## src/rtl/lcd_pkg.sv

```systemverilog
// Shared LCD types: arbiter state encoding, 9-bit writer word, idle word.
package lcd_pkg;

  typedef enum logic [4:0] {
    ST_INIT = 5'b00001,
    ST_IDLE = 5'b00010,
    ST_A    = 5'b00100,
    ST_B    = 5'b01000,
    ST_GAP  = 5'b10000
  } arb_state_t;

  // is_data = 1 selects the data register of the panel, 0 a command
  typedef struct packed {
    logic       is_data;
    logic [7:0] val;
  } lcd_word_t;

  localparam lcd_word_t DATA_IDLE = 9'h000;

endpackage

```

## src/rtl/lcd_arb_wdog.sv

```systemverilog
// Grant watchdog: counts owned cycles without wr_done, flags expiry.
module lcd_arb_wdog #(
  parameter int unsigned WDOG_CYCLES = 23'd5_000_000
) (
  input  logic sys_clk_50MHz,
  input  logic sys_rst_n,
  input  logic run,
  input  logic kick,
  output logic expire
);
  localparam int W = $clog2(WDOG_CYCLES + 1);
  localparam logic [W-1:0] LAST = W'(WDOG_CYCLES - 1);

  logic [W-1:0] cnt;

  // held at zero outside a grant, so every new grant starts from a clean count
  assign expire = run && !kick && (cnt == LAST);

  always_ff @(posedge sys_clk_50MHz or negedge sys_rst_n)
    if (!sys_rst_n)                cnt <= '0;
    else if (!run || kick || expire) cnt <= '0;
    else                           cnt <= cnt + 1'b1;

endmodule

```

## src/rtl/lcd_wr_arbiter.sv

```systemverilog
// LCD writer arbiter: init sequencer first, then round-robin A/B bursts.
// Optional grant watchdog enabled by defining LCD_ARB_WDOG_EN.
module lcd_wr_arbiter
  import lcd_pkg::*;
#(
  parameter int unsigned GAP_CYCLES  = 4,
  parameter int unsigned WDOG_CYCLES = 23'd5_000_000
) (
  input  logic      sys_clk_50MHz,
  input  logic      sys_rst_n,
  input  logic      init_en,
  input  lcd_word_t init_data,
  input  logic      init_done,
  input  logic      a_en,
  input  lcd_word_t a_data,
  input  logic      b_en,
  input  lcd_word_t b_data,
  input  logic      wr_done,
  output logic      lcd_en,
  output lcd_word_t lcd_data,
  output logic      a_wr_done,
  output logic      b_wr_done,
  output logic      a_gnt,
  output logic      b_gnt,
  output logic      init_wr_done,
  output logic      arb_err
);
  localparam int GW = $clog2(GAP_CYCLES + 1);
  localparam logic [GW-1:0] GAP_LAST = GW'(GAP_CYCLES - 1);

  arb_state_t    state, nxt;
  logic [GW-1:0] gap_cnt;
  logic          init_done_q, last_a;
  logic          a_req, b_req, wdog_exp;

`ifdef LCD_ARB_WDOG_EN
  logic in_gnt, blk_a, blk_b;

  assign in_gnt = (state == ST_A) || (state == ST_B);

  lcd_arb_wdog #(.WDOG_CYCLES(WDOG_CYCLES)) u_wdog (
    .sys_clk_50MHz (sys_clk_50MHz),
    .sys_rst_n     (sys_rst_n),
    .run           (in_gnt),
    .kick          (wr_done),
    .expire        (wdog_exp)
  );

  // a revoked requester must release x_en before it counts as requesting again
  always_ff @(posedge sys_clk_50MHz or negedge sys_rst_n)
    if (!sys_rst_n) begin
      blk_a <= 1'b0;
      blk_b <= 1'b0;
    end else begin
      if (state == ST_A && wdog_exp) blk_a <= 1'b1;
      else if (!a_en)                blk_a <= 1'b0;
      if (state == ST_B && wdog_exp) blk_b <= 1'b1;
      else if (!b_en)                blk_b <= 1'b0;
    end

  assign a_req = a_en & ~blk_a;
  assign b_req = b_en & ~blk_b;
`else
  logic unused_wdog;
  assign unused_wdog = ^WDOG_CYCLES;
  assign wdog_exp    = 1'b0;
  assign a_req       = a_en;
  assign b_req       = b_en;
`endif

  always_ff @(posedge sys_clk_50MHz or negedge sys_rst_n)
    if (!sys_rst_n) begin
      state       <= ST_INIT;
      gap_cnt     <= '0;
      init_done_q <= 1'b0;
      last_a      <= 1'b0;
    end else begin
      state <= nxt;
      if (state == ST_INIT && init_done) init_done_q <= 1'b1;
      if (state != ST_GAP)            gap_cnt <= '0;
      else if (gap_cnt != GAP_LAST)   gap_cnt <= gap_cnt + 1'b1;
      if (state == ST_A && nxt == ST_GAP)      last_a <= 1'b1;
      else if (state == ST_B && nxt == ST_GAP) last_a <= 1'b0;
    end

  always_comb begin
    nxt          = state;
    lcd_en       = 1'b0;
    lcd_data     = DATA_IDLE;
    a_wr_done    = 1'b0;
    b_wr_done    = 1'b0;
    init_wr_done = 1'b0;
    a_gnt        = 1'b0;
    b_gnt        = 1'b0;
    arb_err      = 1'b0;
    case (state)
      ST_INIT: begin
        lcd_en       = init_en;
        lcd_data     = init_data;
        init_wr_done = wr_done;
        if (init_done || init_done_q) nxt = ST_GAP;
      end
      ST_IDLE: begin
        if (a_req && (!b_req || !last_a)) nxt = ST_A;
        else if (b_req)                   nxt = ST_B;
      end
      ST_A: begin
        a_gnt     = 1'b1;
        lcd_en    = a_en;
        lcd_data  = a_data;
        a_wr_done = wr_done;
        arb_err   = wdog_exp;
        if (!a_en || wdog_exp) nxt = ST_GAP;
      end
      ST_B: begin
        b_gnt     = 1'b1;
        lcd_en    = b_en;
        lcd_data  = b_data;
        b_wr_done = wr_done;
        arb_err   = wdog_exp;
        if (!b_en || wdog_exp) nxt = ST_GAP;
      end
      ST_GAP:  if (gap_cnt == GAP_LAST) nxt = ST_IDLE;
      default: nxt = ST_INIT;
    endcase
    // outputs drop the moment reset asserts, not at the next edge
    if (!sys_rst_n) begin
      lcd_en       = 1'b0;
      lcd_data     = DATA_IDLE;
      a_wr_done    = 1'b0;
      b_wr_done    = 1'b0;
      init_wr_done = 1'b0;
      a_gnt        = 1'b0;
      b_gnt        = 1'b0;
      arb_err      = 1'b0;
    end
  end

endmodule

```

## config.mk

```make
export PLATFORM = ihp-sg13g2
export DESIGN_NAME = lcd_wr_arbiter
export DESIGN_NICKNAME = d
export VERILOG_FILES = /design/src/rtl/lcd_pkg.sv /design/src/rtl/lcd_arb_wdog.sv /design/src/rtl/lcd_wr_arbiter.sv
export SDC_FILE = /design/constraint.sdc
export NUM_CORES = 1
export LEC_CHECK = 0
export BUFFER_PORTS_ARGS = -buffer_cell sg13g2_buf_2
export CORE_AREA = 20 20 83 86
export CTS_BUF_LIST = sg13g2_buf_2
export DETAILED_ROUTE_END_ITERATION = 10
export DIE_AREA = 0 0 103 106
export PLACE_DENSITY_LB_ADDON = 0.08
export SLEW_MARGIN = 25
export SYNTH_ARGS = -nofsm -noshare
export SYNTH_HDL_FRONTEND = slang
export SYNTH_SLANG_ARGS = --single-unit
```

## constraint.sdc

```tcl
create_clock -name sys_clk_50MHz -period 1.5 [get_ports sys_clk_50MHz]
set_input_delay 0.225 -clock sys_clk_50MHz [delete_from_list [all_inputs] [get_ports sys_clk_50MHz]]
set_output_delay 0.225 -clock sys_clk_50MHz [all_outputs]
set_load 0.02 [all_outputs]
```

======== Word-level counts from Yosys, hierarchy flattened ========
Cells that the tools add are included.
storage, ports and cells
  RAM bits ................................ 0
  word-level logic and storage cells ...... 49
  ROM bits ................................ 0
  bits of input ports ..................... 34
  latch bits .............................. 0
  register bits after elaboration ......... 10
  memories kept ........................... 0
cells by class
  divide/modulo/power cells ............... 0
  reduce and logical (&&, ||, !) cells .... 10
  $add $sub $neg .......................... 1
  order comparisons ....................... 0
  multiplexer cells ....................... 25
  equality and inequality tests ........... 9
  shift-type cells ........................ 0
  bitwise logic cells ..................... 0
  $mul .................................... 0
operators with widths
  operator             count
  $mux 5               6
  $pmux 9 s3           1
  $pmux 5 s5           1
  $mux 1               13
  $eq 5x5->1 const B   2
  $mux 9               1
  $mux 3               2
  $eq 5x1->1 const B   1
  $eq 5x2->1 const B   1
  $eq 5x3->1 const B   1
  $eq 5x4->1 const B   1
  $ne 5x5->1 const B   1
  $logic_and 1x1->1    4
  $reduce_bool 2->1    2
  $add 3x1->3 const B  1
  $eq 3x2->1 const B   1
  $ne 3x2->1 const B   1
  $pmux 1 s3           1
  $logic_not 1->1      2
  $logic_or 1x1->1     2

======== Depth between registers and ports, before layout ========
Gate-level depths: netlist of the first run.
  word-level depth ........................ 9
  gate-level depth with buffers ........... 5
  depth with buffers taken out ............ 4

======== Worst setup path before layout of the first run ========
No wires, ideal clock.
  kind .................................... flip-flop to output port
  from .................................... register state[2]
  to ...................................... output port lcd_data[0] (netlist bit)
  cell stages (with the launch flop) ...... 6
  buffers on the path ..................... 1
  arrival time ............................ 0.807 ns
  slack ................................... 0.468 ns
  data required time ...................... 1.275 ns
  cell sequence ........................... dfrbpq_1 nor2b_2 and4_2 buf_8 a22oi_1 o21ai_1
RTL lines
  element                   RTL line              text
  start: declaration        lcd_wr_arbiter.sv:31  arb_state_t state, nxt;
  start signal: assignment  lcd_wr_arbiter.sv:78  state <= nxt;
  end: declaration          lcd_wr_arbiter.sv:20  output lcd_word_t lcd_data,

==> results.py, run 1 <==
metrics = {
    "timing": {
        "slew_headroom_pct": 91.1,
        "clock_skew_ns": 0.00380,
        "worst_pin_slew_ns": 0.224,
        "layout_min_cycle_time_ns": 1.37,
        "drv_fanout": 0,
        "fmax_mhz": 729,
        "final-max-slew-violation-count": 0,
        "setup_violations": 0,
        "rsz0062_at_grt": "no",
        "setup_tns_ns": 0,
        "period_share_pct": 91.5,
        "hold_viol_final": 0,
        "setup_ws_ns": 0.128,
    },
    "clocking": {
        "clkLatencyLatePin_ns": 0.16,
        "h-tree-depth": 1,
        "hold_buffers": 0,
        "numCtsBuffers": 3,
        "cts_tree": "built",
        "cts-root-buf": "buf_2",
        "clock_sinks": 10,
        "cts.clk_slew.worst_paths_ns": 0.06,
        "cts.path.max_buffers": 2,
    },
    "route": {
        "dr_wl_metal3_mm": 1.42,
        "wl_mm": 3.90,
        "drtAntennaViolNets": 0,
        "wl_metal2_mm": 2.38,
        "drc": 0,
        "firstDrtPassIters": 4,
        "wl_metal4_um": 104,
        "routed.top_layer": "Metal4",
        "vias": 851,
        "routedWlPerCell_um": 25.2,
        "drtIter0Drc": 55,
        "viasPerCell": 5.49,
    },
    "yosys": {
        "synthDistinctLibCells": 27,
        "syn_nets": 129,
        "ys_warn_count": 1,
        "avgSynthCellArea_um2": 13.8,
        "netlist_area_um2": 1310,
        "yosysSeqAreaShare_pct": 37.4,
        "synth_seq_cells": 10,
        "synth_ff_type": "dfrbpq_1",
        "syn_inst": 95,
    },
    "critical_path": {
        "startpoint_type": "register",
        "path_max_fanout": 8,
        "end_kind": "primary output",
        "worstPathCellList": "nor2b_2 > and4_2 > buf_4 > a22oi_1 > o21ai_1 > buf_2",
        "cp.arrival_ns": 1.15,
        "crit_path_top_delay_cell": "dfrbpq_1",
        "critPathMaxStageDelay_ns": 0.23,
        "path_depth": 6,
        "r2r_start": "state[3]$_DFF_PN0_",
        "path_delay_family": "simple AND/OR/NAND/NOR gates",
        "cp-startpoint": "state[2]$_DFF_PN0_",
        "required_ns": 1.27,
        "reg2reg_depth": 6,
        "timing.critical_path.buf_inv": 2,
        "crit_type": "reg -> out",
    },
    "cells_and_area": {
        "num_antenna_cells": 0,
        "syn_to_final_growth_pct": 38.6,
        "multi_input_area_um2": 688,
        "nFillCells": 245,
        "nNetsFinal": 191,
        "drive_gt1_share_pct": 39.4,
        "seq_area_um2": 490,
    },
    "pwr": {
        "power_density_nw_per_um2": 445,
        "p_total_uw": 809,
        "netSwitchingPower_uw": 238,
        "p_clk_share_pct": 11.8,
        "comb_power_share_pct": 33.6,
        "switching_share_pct": 29.4,
        "ir_worst_vdd_v": 0.00473,
        "pwr-share-seq_pct": 54.6,
        "leakage_nw": 130,
        "power.internal_uw": 572,
    },
    "grt": {
        "grt_pass1_vias": 845,
        "grt_pass1_wl_mm": 5.77,
        "grt_usage_pct": 4.91,
        "grt_max_degree": 9,
        "overflow": 0,
        "antenna_found_initial": 0,
    },
    "floorplan": {
        "core_area_um2": 3770,
        "num_io_pins": 50,
        "die_w_um": 103,
        "rows": 16,
        "die_area_um2": 10900,
        "start_util_pct": 34.8,
        "taps": 0,
        "chipHeight_um": 106,
    },
    "placed_design": {
        "dp_hpwl_mm": 3.29,
        "gp_congestion": 0.569,
        "portBuffers": 48,
        "dp_worst_setup_slack_ns": 0.212,
    },
    "worst_hold_path": {
        "min_path_cells": 2,
        "hold_path_class": "in -> reg",
        "hp-start": "b_en",
    },
    "outcome": {
        "outcome": "completed",
    },
    "run": {
        "maxCapViolations": 0,
    },
}
[per-layer routing]
metal | up-vias | GRT usage (%)
Metal1 | 460 | -
Metal2 | 366 | 13.9
Metal3 | 25 | 6.85
Metal4 | 0 | 0
Metal5 | - | 0
[layout by cell type (no fill, tap or decap), types with 3 or more instances in the layout]
cell type and count:
a21o_1 3, a22oi_1 10, buf_1 10, buf_2 52
dfrbpq_1 10, inv_1 11, nand2_1 3, nand2b_1 3
nand3_1 3, nor2_1 6, nor2b_1 3, o21ai_1 18
or2_1 3
[cells by family after synthesis]
family                 share of synthesized area [%]
buffers and inverters                           9.82
AO/OA/AOI/OAI                                   25.0
flip-flops                                      37.4
AND/OR/NAND/NOR                                 27.3
other                                          0.553
[worst paths after layout]
kind,to,slack [ns]
min in group asynchronous,state[2]$_DFF_PN0_,0.29
max,lcd_data[7],0.13
min,state[3]$_DFF_PN0_,0.24
min reg2reg,gap_cnt[2]$_DFFE_PN0P_,0.28
max in group asynchronous,last_a$_DFFE_PN0P_,0.93
max reg2reg,state[4]$_DFF_PN0_,0.51
[repair_timing]
action | 4_1_cts | 5_1_grt
resized for setup | 0 | 6
setup endpoints to repair | 0 | 9
setup buffers | 0 | 8
[registers in the layout, indices dropped and copies added, names as in the netlist]
register / count
gap_cnt: 3
init_done_q: 1
last_a: 1
state: 5
[cell usage after synthesis, types with 2 or more instances]
cell type,instances,area (µm²)
and2_1,2,18.1
dfrbpq_1,10,490
or2_1,3,27.2
nand2b_1,3,27.2
a21oi_1,2,18.1
nor2b_1,3,27.2
and4_1,2,29.0
nor2_1,6,43.5
o21ai_1,18,163
buf_8,2,47.2
a21o_1,3,38.1
nand3_1,3,27.2
inv_1,11,59.9
nor2_2,2,21.8
a22oi_1,10,108
nand4_1,2,21.8
nand2_1,3,21.8
[final cells by class]
type / count / area share, %
clock buffer: 3 / 1.50
inverter: 11 / 3.29
multi-input combinational: 69 / 37.8
sequential: 10 / 26.9
tie: 1 / 0.399
timing repair buffer: 61 / 30.0
[through the flow]
stage / instance area, µm² / utilization [%] / cells / hold WS (ns)
after CTS: 1740 / 46.2 / 147 / 0.236
after global placement: 1710 / 45.4 / 144 / 0.275
after detailed placement: 1710 / 45.4 / 144 / 0.273
final: 1820 / 48.2 / 155 / 0.243
after global routing: 1820 / 48.2 / 155 / 0.238
after floorplan: 1310 / - / 95 / 0.258
[power groups by stage]
stage	combinational, mW	sequential, mW	clock (mW)
6_report	0.272	0.442	0.0953
3_3_place_gp	0.273	0.448	0
5_1_grt	0.303	0.448	0.113
2_1_floorplan	0.178	0.439	0
3_5_place_dp	0.269	0.449	0
4_1_cts	0.271	0.441	0.102
No activity file was read; power rests on OpenSTA's default activity.
==> run 2: changes to the inputs <==
--- a/config.mk
+++ b/config.mk
@@ -15,3 +15,4 @@
 export SYNTH_ARGS = -nofsm -noshare
 export SYNTH_HDL_FRONTEND = slang
 export SYNTH_SLANG_ARGS = --single-unit
+export TNS_END_PERCENT = 100
==> constraint.sdc (replaced) <==
create_clock -name sys_clk_50MHz -period 1.24 [get_ports sys_clk_50MHz]
set_input_delay 0.186 -clock sys_clk_50MHz [delete_from_list [all_inputs] [get_ports sys_clk_50MHz]]
set_output_delay 0.186 -clock sys_clk_50MHz [all_outputs]
set_load 0.02 [all_outputs]
==> run 2 against run 1 <==
Against the previous run: via count grew 1.5%; cell count is 3.9% higher; highest routed layer unchanged; non-clock buffer count rose by 6; core utilization increased by 2.2 points; largest power group unchanged; critical path depth did not move; critical endpoint is now lcd_data[2]; flip-flop and latch count unchanged.
==> results.py, run 2 (same netlist as run 1, synthesis figures left out) <==
metrics = {
    "cells_and_area": {
        "reg_top3": "state: 5 flops, gap_cnt: 3 flops",
        "utilization_pct": 50.4,
        "layout_common_cells": "buf_2 (54), o21ai_1 (18), buf_1 (13)",
        "num_antenna_cells": 0,
        "nFillCells": 236,
        "final_common_cell": "buf_2",
        "stdcell_count": 161,
        "multi_input_area_um2": 691,
        "seq_area_um2": 497,
        "largest_reg_flops": 5,
        "drive_gt1_share_pct": 42.9,
        "nNetsFinal": 197,
        "syn_to_final_growth_pct": 45.0,
        "largest-register": "state",
    },
    "timing": {
        "period_share_pct": 97.2,
        "setup_ws_ns": 0.0346,
        "hold_viol_final": 0,
        "setup_violations": 0,
        "hold_ws_ns": 0.211,
        "final-max-slew-violation-count": 0,
        "layout_min_cycle_time_ns": 1.21,
        "fmax_mhz": 830,
        "worst_pin_slew_ns": 0.219,
        "clock_skew_ns": 0.00196,
        "drv_fanout": 0,
        "setup_tns_ns": 0,
        "rsz0062_at_grt": "yes",
        "slew_headroom_pct": 91.3,
    },
    "route": {
        "wl_mm": 3.85,
        "drtIter0Drc": 33,
        "routedWlPerCell_um": 23.9,
        "wl_metal4_um": 93,
        "drc": 0,
        "dr_wl_metal3_mm": 1.40,
        "drtAntennaViolNets": 0,
        "firstDrtPassIters": 4,
        "vias": 864,
        "wl_metal2_mm": 2.36,
        "viasPerCell": 5.37,
    },
    "floorplan": {
        "taps": 0,
        "num_io_pins": 50,
        "start_util_pct": 34.8,
        "die_w_um": 103,
        "chipHeight_um": 106,
        "die_area_um2": 10900,
        "core_area_um2": 3770,
        "rows": 16,
    },
    "grt": {
        "overflow": 0,
        "grt_pass1_wl_mm": 5.75,
        "grt_max_degree": 9,
        "grt_usage_pct": 4.84,
        "antenna_found_initial": 0,
        "grt_pass1_vias": 879,
    },
    "clocking": {
        "numCtsBuffers": 3,
        "cts_tree": "built",
        "cts.path.max_buffers": 2,
        "cts.clk_slew.worst_paths_ns": 0.06,
        "cts-root-buf": "buf_2",
        "clkLatencyLatePin_ns": 0.16,
        "h-tree-depth": 1,
        "clock_sinks": 10,
    },
    "placed_design": {
        "portBuffers": 48,
        "dp_worst_setup_slack_ns": 0.0694,
        "gp_congestion": 0.564,
        "dp_hpwl_mm": 3.16,
        "placed_cells": 145,
    },
    "pwr": {
        "power_density_nw_per_um2": 553,
        "ir_worst_vdd_v": 0.00398,
        "leakage_nw": 127,
    },
    "critical_path": {
        "required_ns": 1.05,
        "end_kind": "primary output",
        "crit_type": "reg -> out",
        "startpoint_type": "register",
        "cp.arrival_ns": 1.02,
        "path_max_fanout": 8,
    },
    "run": {
        "maxCapViolations": 0,
    },
    "outcome": {
        "outcome": "completed",
    },
    "worst_hold_path": {
        "hold_path_class": "in -> reg",
    },
}
## run 2: cell types whose count changed in the layout (fill, tap and decap cells not counted)
cell,before,now
nor2b_2,1,2
buf_1,10,13
buf_2,52,54
dfrbpq_1,10,6
dfrbpq_2,0,4
nor2b_1,3,2
buf_8,0,2
buf_4,2,1
## run 2: worst max-delay path, cell delays in order (launching register included)
cell,delay (ns)
dfrbpq_2,0.21
nor2b_2,0.11
and4_2,0.20
buf_8,0.10
a22oi_1,0.07
o21ai_1,0.05
buf_2,0.12
## run 2: repair_timing
action	in CTS	in global routing
pin swaps	3	11
hold buffers	0	0
cloned	0	0
setup endpoints to repair	9	9
resized for setup	10	2
setup buffers	10	4
## run 2: final cells by class
type	instances	share of cell area, %
multi-input combinational	69	36.4
timing repair buffer	67	32.5
sequential	10	26.1
inverter	11	3.15
clock buffer	3	1.43
tie	1	0.382
## run 2: stage by stage
stage | total power, mW | cell area, µm²
finish | 1.05 | 1900
global route | 1.12 | 1900
CTS | 1.04 | 1870
detailed placement | 0.868 | 1730
global placement | 0.864 | 1730
floorplan | 0.747 | 1310
## run 2: final timing paths
kind	slack (ns)	depth (start not counted)	startpoint	to
worst max-delay path	0.03	6	state[2]$_DFF_PN0_	lcd_data[2]
worst min-delay path	0.21	2	b_en	state[3]$_DFF_PN0_
worst max register to register	0.04	12	state[2]$_DFF_PN0_	state[0]$_DFF_PN1_
worst min register to register	0.29	2	gap_cnt[2]$_DFFE_PN0P_	gap_cnt[2]$_DFFE_PN0P_
max in group asynchronous	0.71	2	sys_rst_n	gap_cnt[0]$_DFFE_PN0P_
min in group asynchronous	0.24	1	sys_rst_n	state[3]$_DFF_PN0_
## run 2: report_power, final
part	internal [mW]	switching [mW]	total, mW
Sequential	0.509	0.0350	0.544
Combinational	0.192	0.206	0.397
Clock	0.0480	0.0623	0.110
## run 2: metal layers
layer | GRT usage, % | up-vias | part of all wire (%)
Metal1 | - | 472 | -
Metal2 | 13.4 | 374 | 61
Metal3 | 6.95 | 18 | 36
Metal4 | 0 | 0 | 2.4
Metal5 | 0 | - | 0
==> run 3: changes to the inputs <==
--- a/config.mk
+++ b/config.mk
@@ -10,6 +10,7 @@
 export CTS_BUF_LIST = sg13g2_buf_2
 export DETAILED_ROUTE_END_ITERATION = 10
 export DIE_AREA = 0 0 103 106
+export GPL_TIMING_DRIVEN = 0
 export PLACE_DENSITY_LB_ADDON = 0.08
 export SLEW_MARGIN = 25
 export SYNTH_ARGS = -nofsm -noshare
==> run 3 against run 2 <==
Against the previous run: the run now ends with setup timing unresolved; critical path depth is 1 higher; global-route usage is 0.096 points higher; cell area is 5.8% higher; die area stayed put; combinational power is 13% higher; setup slack worse by 0.093 ns; power is 5.1% higher; count of clock-buffer cells in the layout stayed put; worst hold slack worse by 0.012 ns; core utilization is 2.9 points higher; critical endpoint is now lcd_data[3]; largest cell class is now non-clock buffers; largest power group unchanged.
==> results.py, run 3 (same netlist as run 1, synthesis figures left out) <==
metrics = {
    "cells_and_area": {
        "nNetsFinal": 198,
        "syn_to_final_growth_pct": 53.4,
        "largest-register": "state",
        "utilization_pct": 53.3,
        "largest_reg_flops": 5,
        "layout_common_cells": "buf_2 (52), o21ai_1 (18), inv_1 (11)",
        "final_common_cell": "buf_2",
        "reg_top3": "state: 5 flops, gap_cnt: 3 flops",
        "num_antenna_cells": 0,
        "finalInstanceArea_um2": 2010,
        "drive_gt1_share_pct": 44.4,
    },
    "timing": {
        "worst_pin_slew_ns": 0.199,
        "setup_ws_ns": -0.0580,
        "layout_min_cycle_time_ns": 1.30,
        "rsz0062_at_grt": "yes",
        "drv_fanout": 0,
        "period_share_pct": 105,
        "setup_violations": 10,
        "fmax_mhz": 770,
        "clock_skew_ns": 0.00477,
        "hold_viol_final": 0,
        "final-max-slew-violation-count": 0,
        "hold_ws_ns": 0.199,
        "slew_headroom_pct": 92.1,
    },
    "floorplan": {
        "chipHeight_um": 106,
        "die_area_um2": 10900,
        "rows": 16,
        "start_util_pct": 34.8,
        "core_area_um2": 3770,
        "num_io_pins": 50,
        "die_w_um": 103,
        "taps": 0,
    },
    "pwr": {
        "comb_power_share_pct": 40.7,
        "power.internal_uw": 789,
        "netSwitchingPower_uw": 316,
        "power_density_nw_per_um2": 549,
        "leakage_nw": 125,
        "p_total_mw": 1.11,
        "ir_worst_vdd_v": 0.00449,
        "pwr-share-seq_pct": 48.3,
        "switching_share_pct": 28.6,
        "p_clk_share_pct": 10.9,
    },
    "clocking": {
        "clkLatencyLatePin_ns": 0.17,
        "h-tree-depth": 1,
        "hold_buffers": 0,
        "numCtsBuffers": 3,
        "cts.clk_slew.worst_paths_ns": 0.06,
        "cts.path.max_buffers": 2,
        "cts_tree": "built",
        "clock_sinks": 10,
        "cts-root-buf": "buf_2",
    },
    "critical_path": {
        "crit_path_top_delay_cell": "dfrbpq_2",
        "reg2reg_depth": 6,
        "required_ns": 1.05,
        "cp.arrival_ns": 1.11,
        "path_max_fanout": 4,
        "startpoint_type": "register",
        "end_kind": "primary output",
        "critPathMaxStageDelay_ns": 0.22,
        "crit_type": "reg -> out",
        "worstPathCellList": "nor2b_2 > and4_2 > buf_8 > buf_1 > a22oi_1 > o21ai_1 > buf_2",
    },
    "outcome": {
        "violations": "setup timing",
        "outcome": "finished, violations left",
    },
    "placed_design": {
        "dp_worst_setup_slack_ns": -0.195,
        "portBuffers": 48,
        "place_area_um2": 1790,
        "gp_congestion": 0.566,
        "dp_hpwl_mm": 3.30,
    },
    "grt": {
        "antenna_found_initial": 0,
        "grt_pass1_vias": 856,
        "overflow": 0,
        "grt_pass1_wl_mm": 5.73,
        "grt_max_degree": 9,
        "grt_usage_pct": 4.93,
    },
    "route": {
        "drtIter0Drc": 101,
        "firstDrtPassIters": 4,
        "drtAntennaViolNets": 0,
        "viasPerCell": 5.58,
        "vias": 904,
        "routedWlPerCell_um": 24.9,
        "drc": 0,
        "wl_mm": 4.03,
    },
    "worst_hold_path": {
        "hold_path_class": "in -> reg",
        "min_path_cells": 2,
    },
    "run": {
        "maxCapViolations": 0,
    },
}
==> run 3: repair_timing <==
| item | CTS | global route |
|---|---|---|
| gates resized for setup | 15 | 8 |
| setup buffers | 11 | 0 |
| pin swaps | 9 | 6 |
| endpoints found under the setup margin | 12 | 13 |
==> run 3: stage by stage <==
| stage | instances | TNS [ns] |
|---|---|---|
| global placement | 143 | 0 |
| detailed placement | 149 | -1.49 |
| floorplan | 95 | 0 |
| CTS | 162 | -0.288 |
| finish | 162 | -0.392 |
| global route | 162 | -1.24 |
==> run 3: path summary, 6_finish.rpt <==
| path | slack (ns) | to | start |
|---|---|---|---|
| setup reg to reg | 0.28 | state[4]$_DFF_PN0_ | state[1]$_DFF_PN0_ |
| setup / recovery | -0.06 | lcd_data[3] | state[2]$_DFF_PN0_ |
| hold reg to reg | 0.29 | gap_cnt[2]$_DFFE_PN0P_ | gap_cnt[2]$_DFFE_PN0P_ |
| max in group asynchronous | 0.81 | last_a$_DFFE_PN0P_ | sys_rst_n |
| min in group asynchronous | 0.39 | state[3]$_DFF_PN0_ | sys_rst_n |
| hold / removal | 0.20 | state[3]$_DFF_PN0_ | b_en |
==> run 3: power by group through the flow <==
stage	clock network, mW	registers, mW	logic (mW)
finish	0.121	0.534	0.450
detailed placement	0	0.537	0.347
CTS	0.124	0.532	0.406
global route	0.139	0.539	0.484
global placement	0	0.533	0.337
floorplan	0	0.531	0.216
==> run 3: layout make-up <==
type,count,area (µm²)
Clock buffer,3,27.2
Fill cell,226,1760
Multi-Input combinational cell,69,688
Tie cell,1,7.26
Buffer,3,45.4
Inverter,11,59.9
Timing Repair Buffer,65,688
Sequential cell,10,497
==> run 3: worst max-delay path, delay by kind of cell, from the launching register on <==
kind	cells	cell delay, ns
flops	1	0.22
buf+inv	3	0.29
simple gates	2	0.32
compound gates	2	0.12
==> run 3: metal layers <==
| metal | up-vias | GRT usage [%] | wire [µm] |
|---|---|---|---|
| Metal1 | 474 | - | - |
| Metal2 | 400 | 13.6 | 2470 |
| Metal3 | 30 | 7.01 | 1470 |
| Metal4 | 0 | 0.138 | 84 |
| Metal5 | - | 0 | 0 |
